This design was run with modified .lib files in place of the original ASAP7 PDK's. Gate delays, capacitances and power were changed (see the excerpt below), so these are not the results of the original ASAP7. The PDK's .lef, .gds and wire RC files are unchanged.

<file path="src/rtl/icache_fetch_responder.sv">
// Direct-mapped read-only I-cache; hits answered combinationally in the same cycle.
// A miss refills one line byte-serially (issue/receive counters) with no fetch response until installed.
module icache_fetch_responder #(
  parameter int INDEX_BIT = 4,
  parameter int LINE_BIT  = 4
) (
  input  logic        clk_in,
  input  logic        rst_in,
  input  logic        rdy_in,
  input  logic        clear,
  input  logic        inst_req,
  input  logic [31:0] pc,
  output logic        inst_ready,
  output logic [31:0] inst,
  output logic        mem_busy,
  output logic        mem_req,
  output logic [31:0] mem_addr,
  input  logic        mem_gnt,
  input  logic        mem_rvalid,
  input  logic [7:0]  mem_rdata
);
  localparam int LINES = 1 << INDEX_BIT;
  localparam int BYTES = 1 << LINE_BIT;
  localparam int TAG_W = 32 - INDEX_BIT - LINE_BIT;
  localparam int LW    = 8 * BYTES;

  typedef enum logic [0:0] {IDLE, FILL} state_t;

  state_t                 state_q, state_d;
  logic [LINE_BIT:0]      issue_q, issue_d;
  logic [LINE_BIT:0]      recv_q, recv_d;
  logic [31:0]            base_q, base_d;
  logic [LW-1:0]          stage_q, stage_d;
  logic [LINES-1:0]       valid_q, valid_d;
  logic [TAG_W-1:0]       tag_q  [LINES];
  logic [LW-1:0]          data_q [LINES];
  logic                   install;

  logic [31:0]            pc0, pc1, fill_sel;
  logic [INDEX_BIT-1:0]   idx0, idx1, base_idx;
  logic [LINE_BIT-1:0]    off0, off1;
  logic                   hit0, hit1, cmp, miss;
  logic [15:0]            hw0, hw1;

  // pc1 wraps at 32 bits, so the last halfword of memory looks up line 0
  assign pc0      = pc & ~32'd1;
  assign pc1      = pc0 + 32'd2;
  assign idx0     = pc0[INDEX_BIT+LINE_BIT-1:LINE_BIT];
  assign idx1     = pc1[INDEX_BIT+LINE_BIT-1:LINE_BIT];
  assign off0     = pc0[LINE_BIT-1:0];
  assign off1     = pc1[LINE_BIT-1:0];
  assign hit0     = valid_q[idx0] && (tag_q[idx0] == pc0[31:INDEX_BIT+LINE_BIT]);
  assign hit1     = valid_q[idx1] && (tag_q[idx1] == pc1[31:INDEX_BIT+LINE_BIT]);
  assign hw0      = data_q[idx0][{off0, 3'b000} +: 16];
  assign hw1      = data_q[idx1][{off1, 3'b000} +: 16];
  assign cmp      = (hw0[1:0] != 2'b11);
  assign miss     = !hit0 || (!cmp && !hit1);
  assign fill_sel = hit0 ? pc1 : pc0;
  assign base_idx = base_q[INDEX_BIT+LINE_BIT-1:LINE_BIT];

  assign mem_busy   = (state_q == FILL);
  assign mem_req    = mem_busy && rdy_in && !issue_q[LINE_BIT];
  assign mem_addr   = mem_busy ? base_q + {{(31-LINE_BIT){1'b0}}, issue_q} : 32'd0;
  assign inst_ready = inst_req && rdy_in && !clear && !mem_busy && hit0 && (cmp || hit1);
  assign inst       = {hw1, hw0};

  always_comb begin
    state_d = state_q;
    issue_d = issue_q;
    recv_d  = recv_q;
    base_d  = base_q;
    stage_d = stage_q;
    valid_d = valid_q;
    install = 1'b0;
    // Returned bytes are captured even while frozen: the read was already granted
    if (state_q == FILL && mem_rvalid && !recv_q[LINE_BIT]) begin
      stage_d[{recv_q[LINE_BIT-1:0], 3'b000} +: 8] = mem_rdata;
      recv_d = recv_q + 1'b1;
    end
    case (state_q)
      IDLE: begin
        if (inst_req && rdy_in && !clear && miss) begin
          state_d = FILL;
          base_d  = {fill_sel[31:LINE_BIT], {LINE_BIT{1'b0}}};
          issue_d = '0;
          recv_d  = '0;
        end
      end
      FILL: begin
        if (rdy_in) begin
          if (mem_req && mem_gnt) issue_d = issue_q + 1'b1;
          if (recv_d[LINE_BIT]) begin
            state_d           = IDLE;
            install           = 1'b1;
            valid_d[base_idx] = 1'b1;
          end
        end
      end
      default: state_d = IDLE;
    endcase
  end

  always_ff @(posedge clk_in or negedge rst_in) begin
    if (!rst_in) begin
      state_q <= IDLE;
      issue_q <= '0;
      recv_q  <= '0;
      base_q  <= '0;
      stage_q <= '0;
      valid_q <= '0;
    end else begin
      state_q <= state_d;
      issue_q <= issue_d;
      recv_q  <= recv_d;
      base_q  <= base_d;
      stage_q <= stage_d;
      valid_q <= valid_d;
    end
  end

  // Tag/data need no reset: valid bits gate every use
  always_ff @(posedge clk_in) begin
    if (install) begin
      tag_q[base_idx]  <= base_q[31:INDEX_BIT+LINE_BIT];
      data_q[base_idx] <= stage_d;
    end
  end
endmodule

</file>
<file path="config.mk">
export PLATFORM = asap7
export DESIGN_NAME = icache_fetch_responder
export DESIGN_NICKNAME = d
export VERILOG_FILES = /design/src/rtl/icache_fetch_responder.sv
export SDC_FILE = /design/constraint.sdc
export NUM_CORES = 2
export LEC_CHECK = 0
export BUFFER_PORTS_ARGS = -buffer_cell BUFx3_ASAP7_75t_R
export CAP_MARGIN = 20
export CORE_UTILIZATION = 40
export CORNER = TC
export CTS_CLUSTER_SIZE = 16
export DETAILED_ROUTE_END_ITERATION = 12
export SLEW_MARGIN = 20
export SYNTH_ARGS = -nofsm -noshare
export SYNTH_HDL_FRONTEND = slang
export SYNTH_SLANG_ARGS = --single-unit
export TC_NLDM_LIB_FILES = /design/modified/asap7sc7p5t_AO_RVT_TT_nldm_211120.lib /design/modified/asap7sc7p5t_INVBUF_RVT_TT_nldm_220122.lib /design/modified/asap7sc7p5t_OA_RVT_TT_nldm_211120.lib /design/modified/asap7sc7p5t_SIMPLE_RVT_TT_nldm_211120.lib /design/modified/asap7sc7p5t_SEQ_RVT_TT_nldm_220123.lib
</file>
<file path="constraint.sdc">
# times in ps, capacitances in fF
create_clock -name clk_in -period 2660 [get_ports clk_in]
set_clock_uncertainty 20 [all_clocks]
set_input_delay 266 -clock clk_in [delete_from_list [all_inputs] [get_ports clk_in]]
set_output_delay 266 -clock clk_in [all_outputs]
set_load 1 [all_outputs]
</file>
<file path="asap7_excerpts/config.mk">
# Some lines of asap7/config.mk
# The design's config.mk overrides what is set with ?=.
export DONT_USE_CELLS          = *x1p*_ASAP7* *xp*_ASAP7*
export DONT_USE_CELLS          += SDF* ICG*
export IO_PLACER_H             ?= M4
export IO_PLACER_V             ?= M5
export PLACE_DENSITY ?= 0.60
export MIN_ROUTING_LAYER       ?= M2
export MIN_CLK_ROUTING_LAYER   ?= M4
export MAX_ROUTING_LAYER       ?= M7
</file>
<file path="asap7_excerpts/tech.lef">
# Some lines of asap7/lef/asap7_tech_1x_201209.lef
LAYER M1
  TYPE ROUTING ;
  DIRECTION VERTICAL ;
  PITCH 0.036 ;
  WIDTH 0.018 ;
END M1
LAYER M2
  TYPE ROUTING ;
  DIRECTION HORIZONTAL ;
  WIDTH 0.018 ;
  PITCH 0.045 0.036 ;
END M2
LAYER M3
  TYPE ROUTING ;
  DIRECTION VERTICAL ;
  PITCH 0.036 ;
  WIDTH 0.018 ;
END M3
LAYER M4
  TYPE ROUTING ;
  DIRECTION HORIZONTAL ;
  PITCH 0.048 ;
  WIDTH 0.024 ;
END M4
LAYER M5
  TYPE ROUTING ;
  DIRECTION VERTICAL ;
  PITCH 0.048 ;
  WIDTH 0.024 ;
END M5
LAYER M6
  TYPE ROUTING ;
  DIRECTION HORIZONTAL ;
  PITCH 0.064 ;
  WIDTH 0.032 ;
END M6
LAYER M7
  TYPE ROUTING ;
  DIRECTION VERTICAL ;
  PITCH 0.064 ;
  WIDTH 0.032 ;
  TYPE ROUTING ;
  DIRECTION VERTICAL ;
END M7
# Some lines of asap7/lef/asap7sc7p5t_28_R_1x_220121a.lef
SITE asap7sc7p5t
  CLASS CORE ;
  SIZE 0.054 BY 0.270 ;
END asap7sc7p5t
</file>
<file path="asap7_excerpts/setRC.tcl">
# Some lines of asap7/setRC.tcl
# Resistance in kohm and capacitance in fF, per um of wire. Final timing uses extracted values instead.
set_layer_rc -layer M2 -resistance 4.62311E-02 -capacitance 1.84542E-01
set_layer_rc -layer M3 -resistance 3.63251E-02 -capacitance 1.53955E-01
set_layer_rc -layer M4 -resistance 2.03083E-02 -capacitance 1.89434E-01
set_layer_rc -layer M5 -resistance 1.93005E-02 -capacitance 1.71593E-01
set_layer_rc -layer M6 -resistance 1.18619E-02 -capacitance 1.76146E-01
set_layer_rc -layer M7 -resistance 1.25311E-02 -capacitance 1.47030E-01
set_wire_rc -signal -resistance 3.23151E-02 -capacitance 1.73323E-01
set_wire_rc -clock -resistance 5.13971E-02 -capacitance 1.44549E-01
</file>
<file path="asap7_excerpts/modified/cells.lib">
/* modified .lib (not the original values) */
/* Excerpt of the modified library that the flow read. Cells: for some kinds of gate, the type with
   the most total area after synthesis. It also covers part of the worst setup path after layout.
   Some of that path's arcs have their delay table, with only the index points near the path's slews
   and loads. Of an arc's conditions, only those that set its delay on the path are kept. Further
   tables are examples, with their first few index points only. Units and nominal conditions, the
   same in each file, are given once. Other cells, attributes and tables are omitted. */
/* /design/modified/asap7sc7p5t_AO_RVT_TT_nldm_211120.lib (modified) */
library (asap7sc7p5t_AO_RVT_TT_nldm_211120) {
  delay_model : table_lookup;
  capacitive_load_unit (1,ff);
  leakage_power_unit : "1pW";
  time_unit : "1ps";
  voltage_unit : "1V";
  nom_voltage : 0.7;
  lu_table_template (delay_template_7x7_x1) {
    variable_1 : input_net_transition;
    variable_2 : total_output_net_capacitance;
  }
  cell (AO21x1_ASAP7_75t_R) {
    area : 0.08748;
    leakage_power () {
      value : 263.293;
    }
    pin (Y) {
      direction : output;
      function : "(A1 * A2) + (B)";
    }
    pin (A1) {
      direction : input;
      capacitance : 0.511543;
      rise_capacitance : 0.511543;
      fall_capacitance : 0.503681;
    }
    pin (A2) {
      direction : input;
      capacitance : 0.524418;
      rise_capacitance : 0.524418;
      fall_capacitance : 0.524041;
    }
    pin (B) {
      direction : input;
      capacitance : 0.525078;
      rise_capacitance : 0.519349;
      fall_capacitance : 0.525078;
    }
  }
  cell (AO31x2_ASAP7_75t_R) {
    area : 0.23328;
    pin (Y) {
      direction : output;
      function : "(A1 * A2 * A3) + (B)";
      timing () {
        related_pin : "A2";
        timing_sense : positive_unate;
        timing_type : combinational;
        cell_rise (delay_template_7x7_x1) {
          index_1 ("20, 40, 80");
          index_2 ("11.52, 23.04");
          values ( \
            "50.0691, 74.8998", \
            "54.6, 79.4611", \
            "61.1022, 86.1137" \
          );
        }
      }
    }
    pin (A1) {
      direction : input;
      capacitance : 1.01896;
      rise_capacitance : 1.00784;
      fall_capacitance : 1.01896;
    }
    pin (A2) {
      direction : input;
      capacitance : 0.948465;
      rise_capacitance : 0.948465;
      fall_capacitance : 0.946671;
    }
    pin (A3) {
      direction : input;
      capacitance : 0.938998;
      rise_capacitance : 0.938998;
      fall_capacitance : 0.936385;
    }
    pin (B) {
      direction : input;
      capacitance : 0.838833;
      rise_capacitance : 0.838833;
      fall_capacitance : 0.837702;
    }
  }
}
/* /design/modified/asap7sc7p5t_INVBUF_RVT_TT_nldm_220122.lib (modified) */
library (asap7sc7p5t_INVBUF_RVT_TT_nldm_211120) {
  lu_table_template (delay_template_7x7_x1) {
    variable_1 : input_net_transition;
    variable_2 : total_output_net_capacitance;
  }
  cell (BUFx2_ASAP7_75t_R) {
    area : 0.0729;
    leakage_power () {
      value : 184.175;
    }
    pin (Y) {
      direction : output;
      function : "A";
    }
    pin (A) {
      direction : input;
      capacitance : 0.400709;
      rise_capacitance : 0.400709;
      fall_capacitance : 0.400672;
    }
  }
  cell (BUFx3_ASAP7_75t_R) {
    area : 0.08748;
    pin (Y) {
      direction : output;
      function : "A";
      timing () {
        related_pin : "A";
        timing_sense : positive_unate;
        timing_type : combinational;
        cell_rise (delay_template_7x7_x1) {
          index_1 ("10, 20, 40");
          index_2 ("1.44, 2.88, 5.76, 11.52, 23.04");
          values ( \
            "23.2669, 26.5242, 32.2616, 42.985, 63.8766", \
            "27.743, 30.968, 36.667, 47.2752, 68.1745", \
            "34.8529, 38.1738, 43.9681, 54.7101, 75.587" \
          );
        }
      }
    }
    pin (A) {
      direction : input;
      capacitance : 0.472193;
      rise_capacitance : 0.472193;
      fall_capacitance : 0.472174;
    }
  }
  cell (INVx1_ASAP7_75t_R) {
    area : 0.04374;
    leakage_power () {
      value : 117.154;
    }
    pin (Y) {
      direction : output;
      function : "!A";
    }
    pin (A) {
      direction : input;
      capacitance : 0.582732;
      rise_capacitance : 0.582732;
      fall_capacitance : 0.582468;
    }
  }
  cell (INVx8_ASAP7_75t_R) {
    area : 0.1458;
    pin (Y) {
      direction : output;
      function : "!A";
      timing () {
        related_pin : "A";
        timing_sense : negative_unate;
        timing_type : combinational;
        cell_rise (delay_template_7x7_x1) {
          index_1 ("40, 80, 160");
          index_2 ("46.08, 92.16, 184.32");
          values ( \
            "71.517, 112.607, 195.102", \
            "96.6673, 139.74, 221.928", \
            "132.398, 189.34, 275.566" \
          );
        }
      }
    }
    pin (A) {
      direction : input;
      capacitance : 4.33394;
      rise_capacitance : 4.33394;
      fall_capacitance : 4.3314;
    }
  }
}
/* /design/modified/asap7sc7p5t_OA_RVT_TT_nldm_211120.lib (modified) */
library (asap7sc7p5t_OA_RVT_TT_nldm_211120) {
  lu_table_template (delay_template_7x7_x1) {
    variable_1 : input_net_transition;
    variable_2 : total_output_net_capacitance;
  }
  power_lut_template (power_template_7x7_x1) {
    variable_1 : input_transition_time;
    variable_2 : total_output_net_capacitance;
  }
  cell (OA211x2_ASAP7_75t_R) {
    area : 0.11664;
    leakage_power () {
      value : 277.281;
    }
    pin (Y) {
      direction : output;
      function : "(A1 * B * C) + (A2 * B * C)";
      timing () {
        related_pin : "B";
        timing_sense : positive_unate;
        timing_type : combinational;
        when : "(A1 * A2 * C)";
        cell_fall (delay_template_7x7_x1) {
          index_1 ("80, 160, 320");
          index_2 ("1.44, 2.88");
          values ( \
            "108.517, 115.698", \
            "145.864, 154.011", \
            "199.714, 209.051" \
          );
        }
      }
      internal_power () {
        related_pin : "C";
        when : "(!A1 * A2 * B)";
        rise_power (power_template_7x7_x1) {
          index_1 ("5, 10");
          index_2 ("1.44, 2.88, 5.76");
          values ( \
            "0.14961, 0.154524, 0.160803", \
            "0.148043, 0.153068, 0.159778" \
          );
        }
      }
    }
    pin (A1) {
      direction : input;
      capacitance : 0.405116;
      rise_capacitance : 0.400992;
      fall_capacitance : 0.405116;
    }
    pin (A2) {
      direction : input;
      capacitance : 0.429034;
      rise_capacitance : 0.42882;
      fall_capacitance : 0.429034;
    }
    pin (B) {
      direction : input;
      capacitance : 0.326864;
      rise_capacitance : 0.326864;
      fall_capacitance : 0.321666;
    }
    pin (C) {
      direction : input;
      capacitance : 0.335697;
      rise_capacitance : 0.335697;
      fall_capacitance : 0.32856;
    }
  }
}
/* /design/modified/asap7sc7p5t_SIMPLE_RVT_TT_nldm_211120.lib (modified) */
library (asap7sc7p5t_SIMPLE_RVT_TT_nldm_211120) {
  lu_table_template (delay_template_7x7_x1) {
    variable_1 : input_net_transition;
    variable_2 : total_output_net_capacitance;
  }
  power_lut_template (power_template_7x7_x1) {
    variable_1 : input_transition_time;
    variable_2 : total_output_net_capacitance;
  }
  cell (AND2x2_ASAP7_75t_R) {
    area : 0.08748;
    leakage_power () {
      value : 218.688;
    }
    pin (Y) {
      direction : output;
      function : "(A * B)";
    }
    pin (A) {
      direction : input;
      capacitance : 0.454326;
      rise_capacitance : 0.454326;
      fall_capacitance : 0.441897;
    }
    pin (B) {
      direction : input;
      capacitance : 0.494743;
      rise_capacitance : 0.494463;
      fall_capacitance : 0.494743;
    }
  }
  cell (AND4x1_ASAP7_75t_R) {
    area : 0.10206;
    pin (Y) {
      direction : output;
      function : "(A * B * C * D)";
      timing () {
        related_pin : "D";
        timing_sense : positive_unate;
        timing_type : combinational;
        cell_rise (delay_template_7x7_x1) {
          index_1 ("40, 80");
          index_2 ("0.72, 1.44, 2.88, 5.76");
          values ( \
            "56.4896, 63.3488, 74.76, 94.8181", \
            "62.8618, 69.8519, 81.5262, 101.909" \
          );
        }
      }
    }
    pin (A) {
      direction : input;
      capacitance : 0.558943;
      rise_capacitance : 0.557855;
      fall_capacitance : 0.558943;
    }
    pin (B) {
      direction : input;
      capacitance : 0.51937;
      rise_capacitance : 0.51937;
      fall_capacitance : 0.508699;
    }
    pin (C) {
      direction : input;
      capacitance : 0.516346;
      rise_capacitance : 0.516346;
      fall_capacitance : 0.503925;
    }
    pin (D) {
      direction : input;
      capacitance : 0.533712;
      rise_capacitance : 0.533712;
      fall_capacitance : 0.521514;
    }
  }
  cell (NAND2x1_ASAP7_75t_R) {
    area : 0.08748;
    leakage_power () {
      value : 196.156;
    }
    pin (Y) {
      direction : output;
      function : "(!A) + (!B)";
      timing () {
        related_pin : "A";
        timing_sense : negative_unate;
        timing_type : combinational;
        cell_rise (delay_template_7x7_x1) {
          index_1 ("5, 10");
          index_2 ("0.72, 1.44");
          values ( \
            "18.0562, 23.2139", \
            "21.0409, 26.368" \
          );
        }
      }
      internal_power () {
        related_pin : "B";
        rise_power (power_template_7x7_x1) {
          index_1 ("5, 10, 20");
          index_2 ("0.72, 1.44");
          values ( \
            "0.190017, 0.197576", \
            "0.182542, 0.188464", \
            "0.175147, 0.179653" \
          );
        }
      }
    }
    pin (A) {
      direction : input;
      capacitance : 0.841656;
      rise_capacitance : 0.841656;
      fall_capacitance : 0.810875;
    }
    pin (B) {
      direction : input;
      capacitance : 0.841781;
      rise_capacitance : 0.840517;
      fall_capacitance : 0.841781;
    }
  }
  cell (NOR2x1_ASAP7_75t_R) {
    area : 0.08748;
    leakage_power () {
      value : 112.426;
    }
    pin (Y) {
      direction : output;
      function : "(!A * !B)";
      timing () {
        related_pin : "A";
        timing_sense : negative_unate;
        timing_type : combinational;
        cell_rise (delay_template_7x7_x1) {
          index_1 ("5, 10, 20");
          index_2 ("0.72, 1.44");
          values ( \
            "15.9534, 20.7761", \
            "18.538, 23.3987", \
            "22.6415, 28.0503" \
          );
        }
      }
    }
    pin (A) {
      direction : input;
      capacitance : 0.871183;
      rise_capacitance : 0.838456;
      fall_capacitance : 0.871183;
    }
    pin (B) {
      direction : input;
      capacitance : 0.884947;
      rise_capacitance : 0.884947;
      fall_capacitance : 0.882798;
    }
  }
  cell (OR3x1_ASAP7_75t_R) {
    area : 0.08748;
    leakage_power () {
      value : 143.24;
    }
    pin (Y) {
      direction : output;
      function : "(A) + (B) + (C)";
      timing () {
        related_pin : "C";
        timing_sense : positive_unate;
        timing_type : combinational;
        cell_fall (delay_template_7x7_x1) {
          index_1 ("20, 40");
          index_2 ("0.72, 1.44");
          values ( \
            "52.9763, 59.0823", \
            "59.2457, 65.4119" \
          );
        }
      }
    }
    pin (A) {
      direction : input;
      capacitance : 0.431802;
      rise_capacitance : 0.431802;
      fall_capacitance : 0.430271;
    }
    pin (B) {
      direction : input;
      capacitance : 0.403735;
      rise_capacitance : 0.395472;
      fall_capacitance : 0.403735;
    }
    pin (C) {
      direction : input;
      capacitance : 0.403944;
      rise_capacitance : 0.39491;
      fall_capacitance : 0.403944;
    }
  }
  cell (TIEHIx1_ASAP7_75t_R) {
    area : 0.04374;
    leakage_power () {
      value : 1.61337;
    }
    pin (H) {
      direction : output;
      function : "1";
    }
  }
  cell (XNOR2x2_ASAP7_75t_R) {
    area : 0.16038;
    leakage_power () {
      value : 279.114;
    }
    pin (Y) {
      direction : output;
      function : "(A * B) + (!A * !B)";
      timing () {
        related_pin : "A";
        timing_sense : negative_unate;
        timing_type : combinational;
        when : "!B";
        cell_fall (delay_template_7x7_x1) {
          index_1 ("160, 320");
          index_2 ("11.52, 23.04, 46.08, 92.16");
          values ( \
            "88.8607, 110.504, 152.95, 237.599", \
            "103.023, 124.694, 167.144, 252.079" \
          );
        }
      }
    }
    pin (A) {
      direction : input;
      capacitance : 1.04074;
      rise_capacitance : 1.03618;
      fall_capacitance : 1.04074;
    }
    pin (B) {
      direction : input;
      capacitance : 1.00617;
      rise_capacitance : 1.00617;
      fall_capacitance : 0.894274;
    }
  }
}
/* /design/modified/asap7sc7p5t_SEQ_RVT_TT_nldm_220123.lib (modified) */
library (asap7sc7p5t_SEQ_RVT_TT_nldm_220123) {
  lu_table_template (delay_template_7x7) {
    variable_1 : input_net_transition;
    variable_2 : total_output_net_capacitance;
  }
  power_lut_template (passive_power_template_7x1) {
    variable_1 : input_transition_time;
  }
  cell (DFFHQNx1_ASAP7_75t_R) {
    area : 0.2916;
    leakage_power () {
      value : 376.769;
    }
    pin (QN) {
      direction : output;
      function : "IQN";
      timing () {
        related_pin : "CLK";
        timing_sense : non_unate;
        timing_type : rising_edge;
        cell_rise (delay_template_7x7) {
          index_1 ("5, 10");
          index_2 ("0.72, 1.44");
          values ( \
            "81.1121, 89.5422", \
            "84.0975, 92.5372" \
          );
        }
      }
    }
    pin (CLK) {
      direction : input;
      capacitance : 0.441504;
      rise_capacitance : 0.441254;
      fall_capacitance : 0.441504;
      internal_power () {
        when : "(!D * !QN)";
        fall_power (passive_power_template_7x1) {
          index_1 ("5, 10, 20");
          values ( \
            "0.883709, 0.878424, 0.869339" \
          );
        }
      }
    }
    pin (D) {
      direction : input;
      capacitance : 0.519704;
      rise_capacitance : 0.519704;
      fall_capacitance : 0.516807;
    }
    ff (IQN,IQNN) {
      clocked_on : "CLK";
      next_state : "!D";
    }
  }
}
</file>
(results with the modified .lib)
Cells and area after synthesis, for the excerpt's cell types
Cells by type: DFFHQNx1 (count 2432, total area 709.171 µm²); OA211x2 (count 1715, total area 200.038 µm²); NAND2x1 (count 2265, total area 198.142 µm²); AO21x1 (count 2252, total area 197.005 µm²); BUFx2 (count 1989, total area 144.998 µm²); AND2x2 (count 1200, total area 104.976 µm²); OR3x1 (count 687, total area 60.099 µm²); NOR2x1 (count 551, total area 48.201 µm²); INVx1 (count 1037, total area 45.358 µm²); XNOR2x2 (count 55, total area 8.821 µm²); AND4x1 (count 50, total area 5.103 µm²); AO31x2 (count 4, total area 0.933 µm²); BUFx3 (count 8, total area 0.700 µm²); TIEHIx1 (count 1, total area 0.044 µm²); other types (28) (count 3877, total area 475.570 µm²); total (count 18123, total area 2199.160 µm²).

Cell delays on the worst setup path of the routed design
With extracted wires. A load is pins plus wire; the timer also models wire resistance, so a delay can differ from the table's value at that load.

Kind: input-to-output. Arrival at the input port: 266.0 ps.

Arc by arc: BUFx12 (timing arc A -> Y, edges fall -> fall, input wire delay 0.1 ps, input transition 0.3 ps, fanout 62, output load 58.73 fF, arc delay 34.5 ps); BUFx16f (timing arc A -> Y, edges fall -> fall, input wire delay 39.2 ps, input transition 142.3 ps, fanout 64, output load 57.00 fF, arc delay 76.0 ps); INVx8 (timing arc A -> Y, edges fall -> rise, input wire delay 32.0 ps, input transition 115.6 ps, fanout 44, output load 51.08 fF, arc delay 107.3 ps); XNOR2x2 (timing arc A -> Y, edges rise -> fall, input wire delay 7.0 ps, input transition 163.9 ps, fanout 35, output load 31.87 fF, arc delay 122.6 ps); BUFx3 (timing arc A -> Y, edges fall -> fall, input wire delay 8.7 ps, input transition 143.5 ps, fanout 49, output load 45.48 fF, arc delay 121.5 ps); OA211x2 (timing arc B -> Y, edges fall -> fall, input wire delay 24.5 ps, input transition 178.9 ps, fanout 1, output load 0.56 fF, arc delay 147.2 ps); OR3x1 (timing arc C -> Y, edges fall -> fall, input wire delay 0.0 ps, input transition 31.6 ps, fanout 1, output load 1.22 fF, arc delay 60.8 ps); AO32x1 (timing arc A3 -> Y, edges fall -> fall, input wire delay 0.1 ps, input transition 29.6 ps, fanout 1, output load 1.47 fF, arc delay 43.1 ps); XNOR2x2 (timing arc A -> Y, edges fall -> rise, input wire delay 0.2 ps, input transition 19.4 ps, fanout 1, output load 0.75 fF, arc delay 35.1 ps); AND4x1 (timing arc C -> Y, edges rise -> rise, input wire delay 0.1 ps, input transition 10.8 ps, fanout 1, output load 1.94 fF, arc delay 60.0 ps); AND4x1 (timing arc D -> Y, edges rise -> rise, input wire delay 0.4 ps, input transition 41.8 ps, fanout 1, output load 2.14 fF, arc delay 69.0 ps); AO31x2 (timing arc A2 -> Y, edges rise -> rise, input wire delay 0.5 ps, input transition 44.9 ps, fanout 20, output load 18.95 fF, arc delay 65.6 ps); AND5x1 (timing arc A -> Y, edges rise -> rise, input wire delay 2.1 ps, input transition 104.8 ps, fanout 1, output load 0.55 fF, arc delay 87.5 ps); BUFx3 (timing arc A -> Y, edges rise -> rise, input wire delay 0.0 ps, input transition 27.2 ps, fanout 16, output load 20.31 fF, arc delay 61.6 ps); AND5x1 (timing arc E -> Y, edges rise -> rise, input wire delay 9.5 ps, input transition 97.7 ps, fanout 1, output load 0.56 fF, arc delay 81.0 ps); BUFx3 (timing arc A -> Y, edges rise -> rise, input wire delay 0.0 ps, input transition 27.2 ps, fanout 1, output load 1.16 fF, arc delay 29.6 ps).

Data arrival time: 1592.8 ps. Data required time: 2374.0 ps. Slack: 781.2 ps.

(results with the modified .lib)
==> flow_summary.ini <==
[critical_path]
crit_fanout = 64
cpLargestDelayFamily = buffers and inverters
crit_path_end_kind = output port
path_common_cell = BUFx3
cp.arrival_ps = 1593
critPathRequiredTime_ps = 2374
path_buf_inv = 6
crit_chain = BUFx12 -> BUFx16f -> INVx8 -> XNOR2x2 -> BUFx3 -> OA211x2 -> OR3x1 -> AO32x1 -> XNOR2x2 -> AND4x1 -> AND4x1 -> AO31x2 -> AND5x1 -> BUFx3 -> AND5x1 -> BUFx3
crit_path_max_incr_delay_ps = 147
critPathKind = in2out
cp_slowest_cell = OA211x2
worstSetupStartpointType = input pin

[synthesis]
yosysSeqAreaShare_pct = 35.4
syn_area_mm2 = 0.00220
synth.avg_cell_area_um2 = 0.121
yosys-top-cells-count = 2432 x DFFHQNx1, 2265 x NAND2x1, 2252 x AO21x1
ys_types = 42
async_flop_share_pct = 7.00
synth_area_leaders = DFFHQNx1 32%, OA211x2 9.1%, NAND2x1 9.0%
yosys_warnings = 1
ys_ff_latch = 2615
yosysMostFrequentCell = DFFHQNx1
yosysTopAreaCell = DFFHQNx1
yosys.area.top_type_share_pct = 32.2
syn_inst = 18100
synthFlopType = DFFHQNx1

[worst_hold_path]
hp-class = in2async

[drt]
dr.pass1.iters = 6
m2_length_mm = 26.3
routed-wl-m3_mm = 34.7
wl_m4_mm = 10.3
drcViolationCount = 0
drt_iter0_drc = 4912
routed-via-count = 177000
wl_per_cell_um = 4.04
wl_mm = 72.7
vias_per_cell = 9.85
ant_nets = 0

[clock_network]
clkTransAtPathRegs_ps = 17
hold_buffers = 0
numCtsBuffers = 189
cts.sinks = 2615
postCtsSetupBuffers = 0
clk_latency_ps = 177
cts_root_buf = BUFx16f
cts_resized = 0
clockBufferDepth = 4
h-tree-depth = 4
cts_tree = built

[flow_run]
cap_violations = 0

[placement]
dp_slack_ps = 835
globalplace.congestion = 0.593
hpwl_mm = 40.8
io_buffers = 112

[floorplan]
dieHeight_um = 76.1
core-area_mm2 = 0.00548
die_width_um = 76.1
die-area_mm2 = 0.00580
io_pins = 114
initial_core_util_pct = 40.1
rows = 274

[pwr]
power_density_mw_per_mm2 = 2530
ir_drop_mv = 0.842
p_leak_nw = 3680

[finish]
antennaDiodeCount = 0
area_delta_synth_final_pct = 1.91
nets = 17100
drive_gt1_share_pct = 34.1

[sta]
min_period_over_period_pct = 70.6
setup_violations = 0
rsz0062_at_grt = false
layout_setup_ws_ps = 781
maxSlewHeadroom_pct = 15.9
slew_viol_final = 0
max_freq_mhz = 532
worstMarginPinSlew_ps = 269
hold_viol = 0
tns_ps = 0
min_period_ps = 1879

[status]
status = finished clean

[global_routing]
grt_max_degree = 95
grt-ovfl-total = 0
first_global_vias = 145000
grt_pass1_wl_mm = 99.5
grt_util_all_layers_pct = 14.3
[state kept, by name, summed over array words and instances, names as in the netlist]
register  count
data_q     2048
tag_q       384
stage_q     128
base_q       28
valid_q      16
issue_q       5
recv_q        5
mem_busy      1
[layout by cell type (no fill, tap or decap), types with 183 or more instances in the layout]
cell type and count:
OR3x1 687, OA211x2 1715, TIEHIx1 183, AND3x1 608
BUFx3 453, DFFASRHQNx1 183, AO221x1 523, NOR2x1 551
AO21x1 2252, DFFHQNx1 2432, AND2x2 1200, INVx1 1030
NAND2x1 2263, OA21x2 1885, AOI21x1 248
[per-stage QoR]
stage	hold slack, ps	utilization [%]	power (mW)	cells	area (µm²)
3_3_place_gp	64.6	39.1	4.56	17700	2140
5_1_grt	37.2	40.9	5.79	18000	2240
4_1_cts	17.1	40.9	5.65	18000	2240
6_report	59.4	40.9	5.67	18000	2240
2_1_floorplan	62.6	-	4.34	18300	2210
3_5_place_dp	65.4	39.1	4.56	17700	2140
[report_power, final]
| group | switching [mW] | internal, mW |
|---|---|---|
| clock | 0.416 | 0.741 |
| sequential | 0.216 | 2.74 |
| combinational | 0.756 | 0.797 |
| total | 1.39 | 4.28 |
[worst reg2reg max path, delay by kind of cell (launching register included)]
family                 cells  stage delay (ps)
AO/OA/AOI/OAI              1               55
flip-flops                 1              153
buffers and inverters      7              599
AND/OR/NAND/NOR            8              496
[cell type report]
type / instances / area (µm²)
fillers: 26700 / 3240
multi-input cells: 12500 / 1230
flip-flops and latches: 2615 / 779
clock buffers: 302 / 93.4
repair buffers: 572 / 60.3
inverters: 1039 / 45.8
well taps: 824 / 24.0
tie cells: 183 / 8.00
clock inverters: 10 / 1.90
[logic make-up (layout without fill, tap and decap cells)]
group,count (synthesis),after routing,share of synthesized area (%)
compound gates,6917,6917,33.4
simple gates,5484,5484,22.0
buf+inv,3039,1923,8.71
flops,2615,2615,35.4
xor+xnor,67,67,0.489
other cells,1,183,0.00199
[path summary, 6_finish.rpt]
path                                      end  depth (start not counted)     startpoint  slack, ps
worst max-delay path               inst_ready                         16          pc[4]        781
worst min-delay path              stage_q[26]                          1         rst_in         59
worst max register to register   data_q[7][9]                         16       mem_busy       1309
worst min register to register  tag_q[15][21]                          1  tag_q[15][21]         66
max in group asynchronous         stage_q[71]                          3         rst_in       2266
min in group clk_in             tag_q[15][21]                          1  tag_q[15][21]         66
[per-layer routing]
metal  vias up  track usage (%)  part of all wire [%]
M7           -          0.00378                0.0027
M6           2                0                 0.018
M5          20             1.75                   1.9
M4        1073             3.92                    14
M3       14500             29.2                    48
M2      101000             34.3                    36
M1       60600                -                     -
No activity file was read; power rests on OpenSTA's default activity.
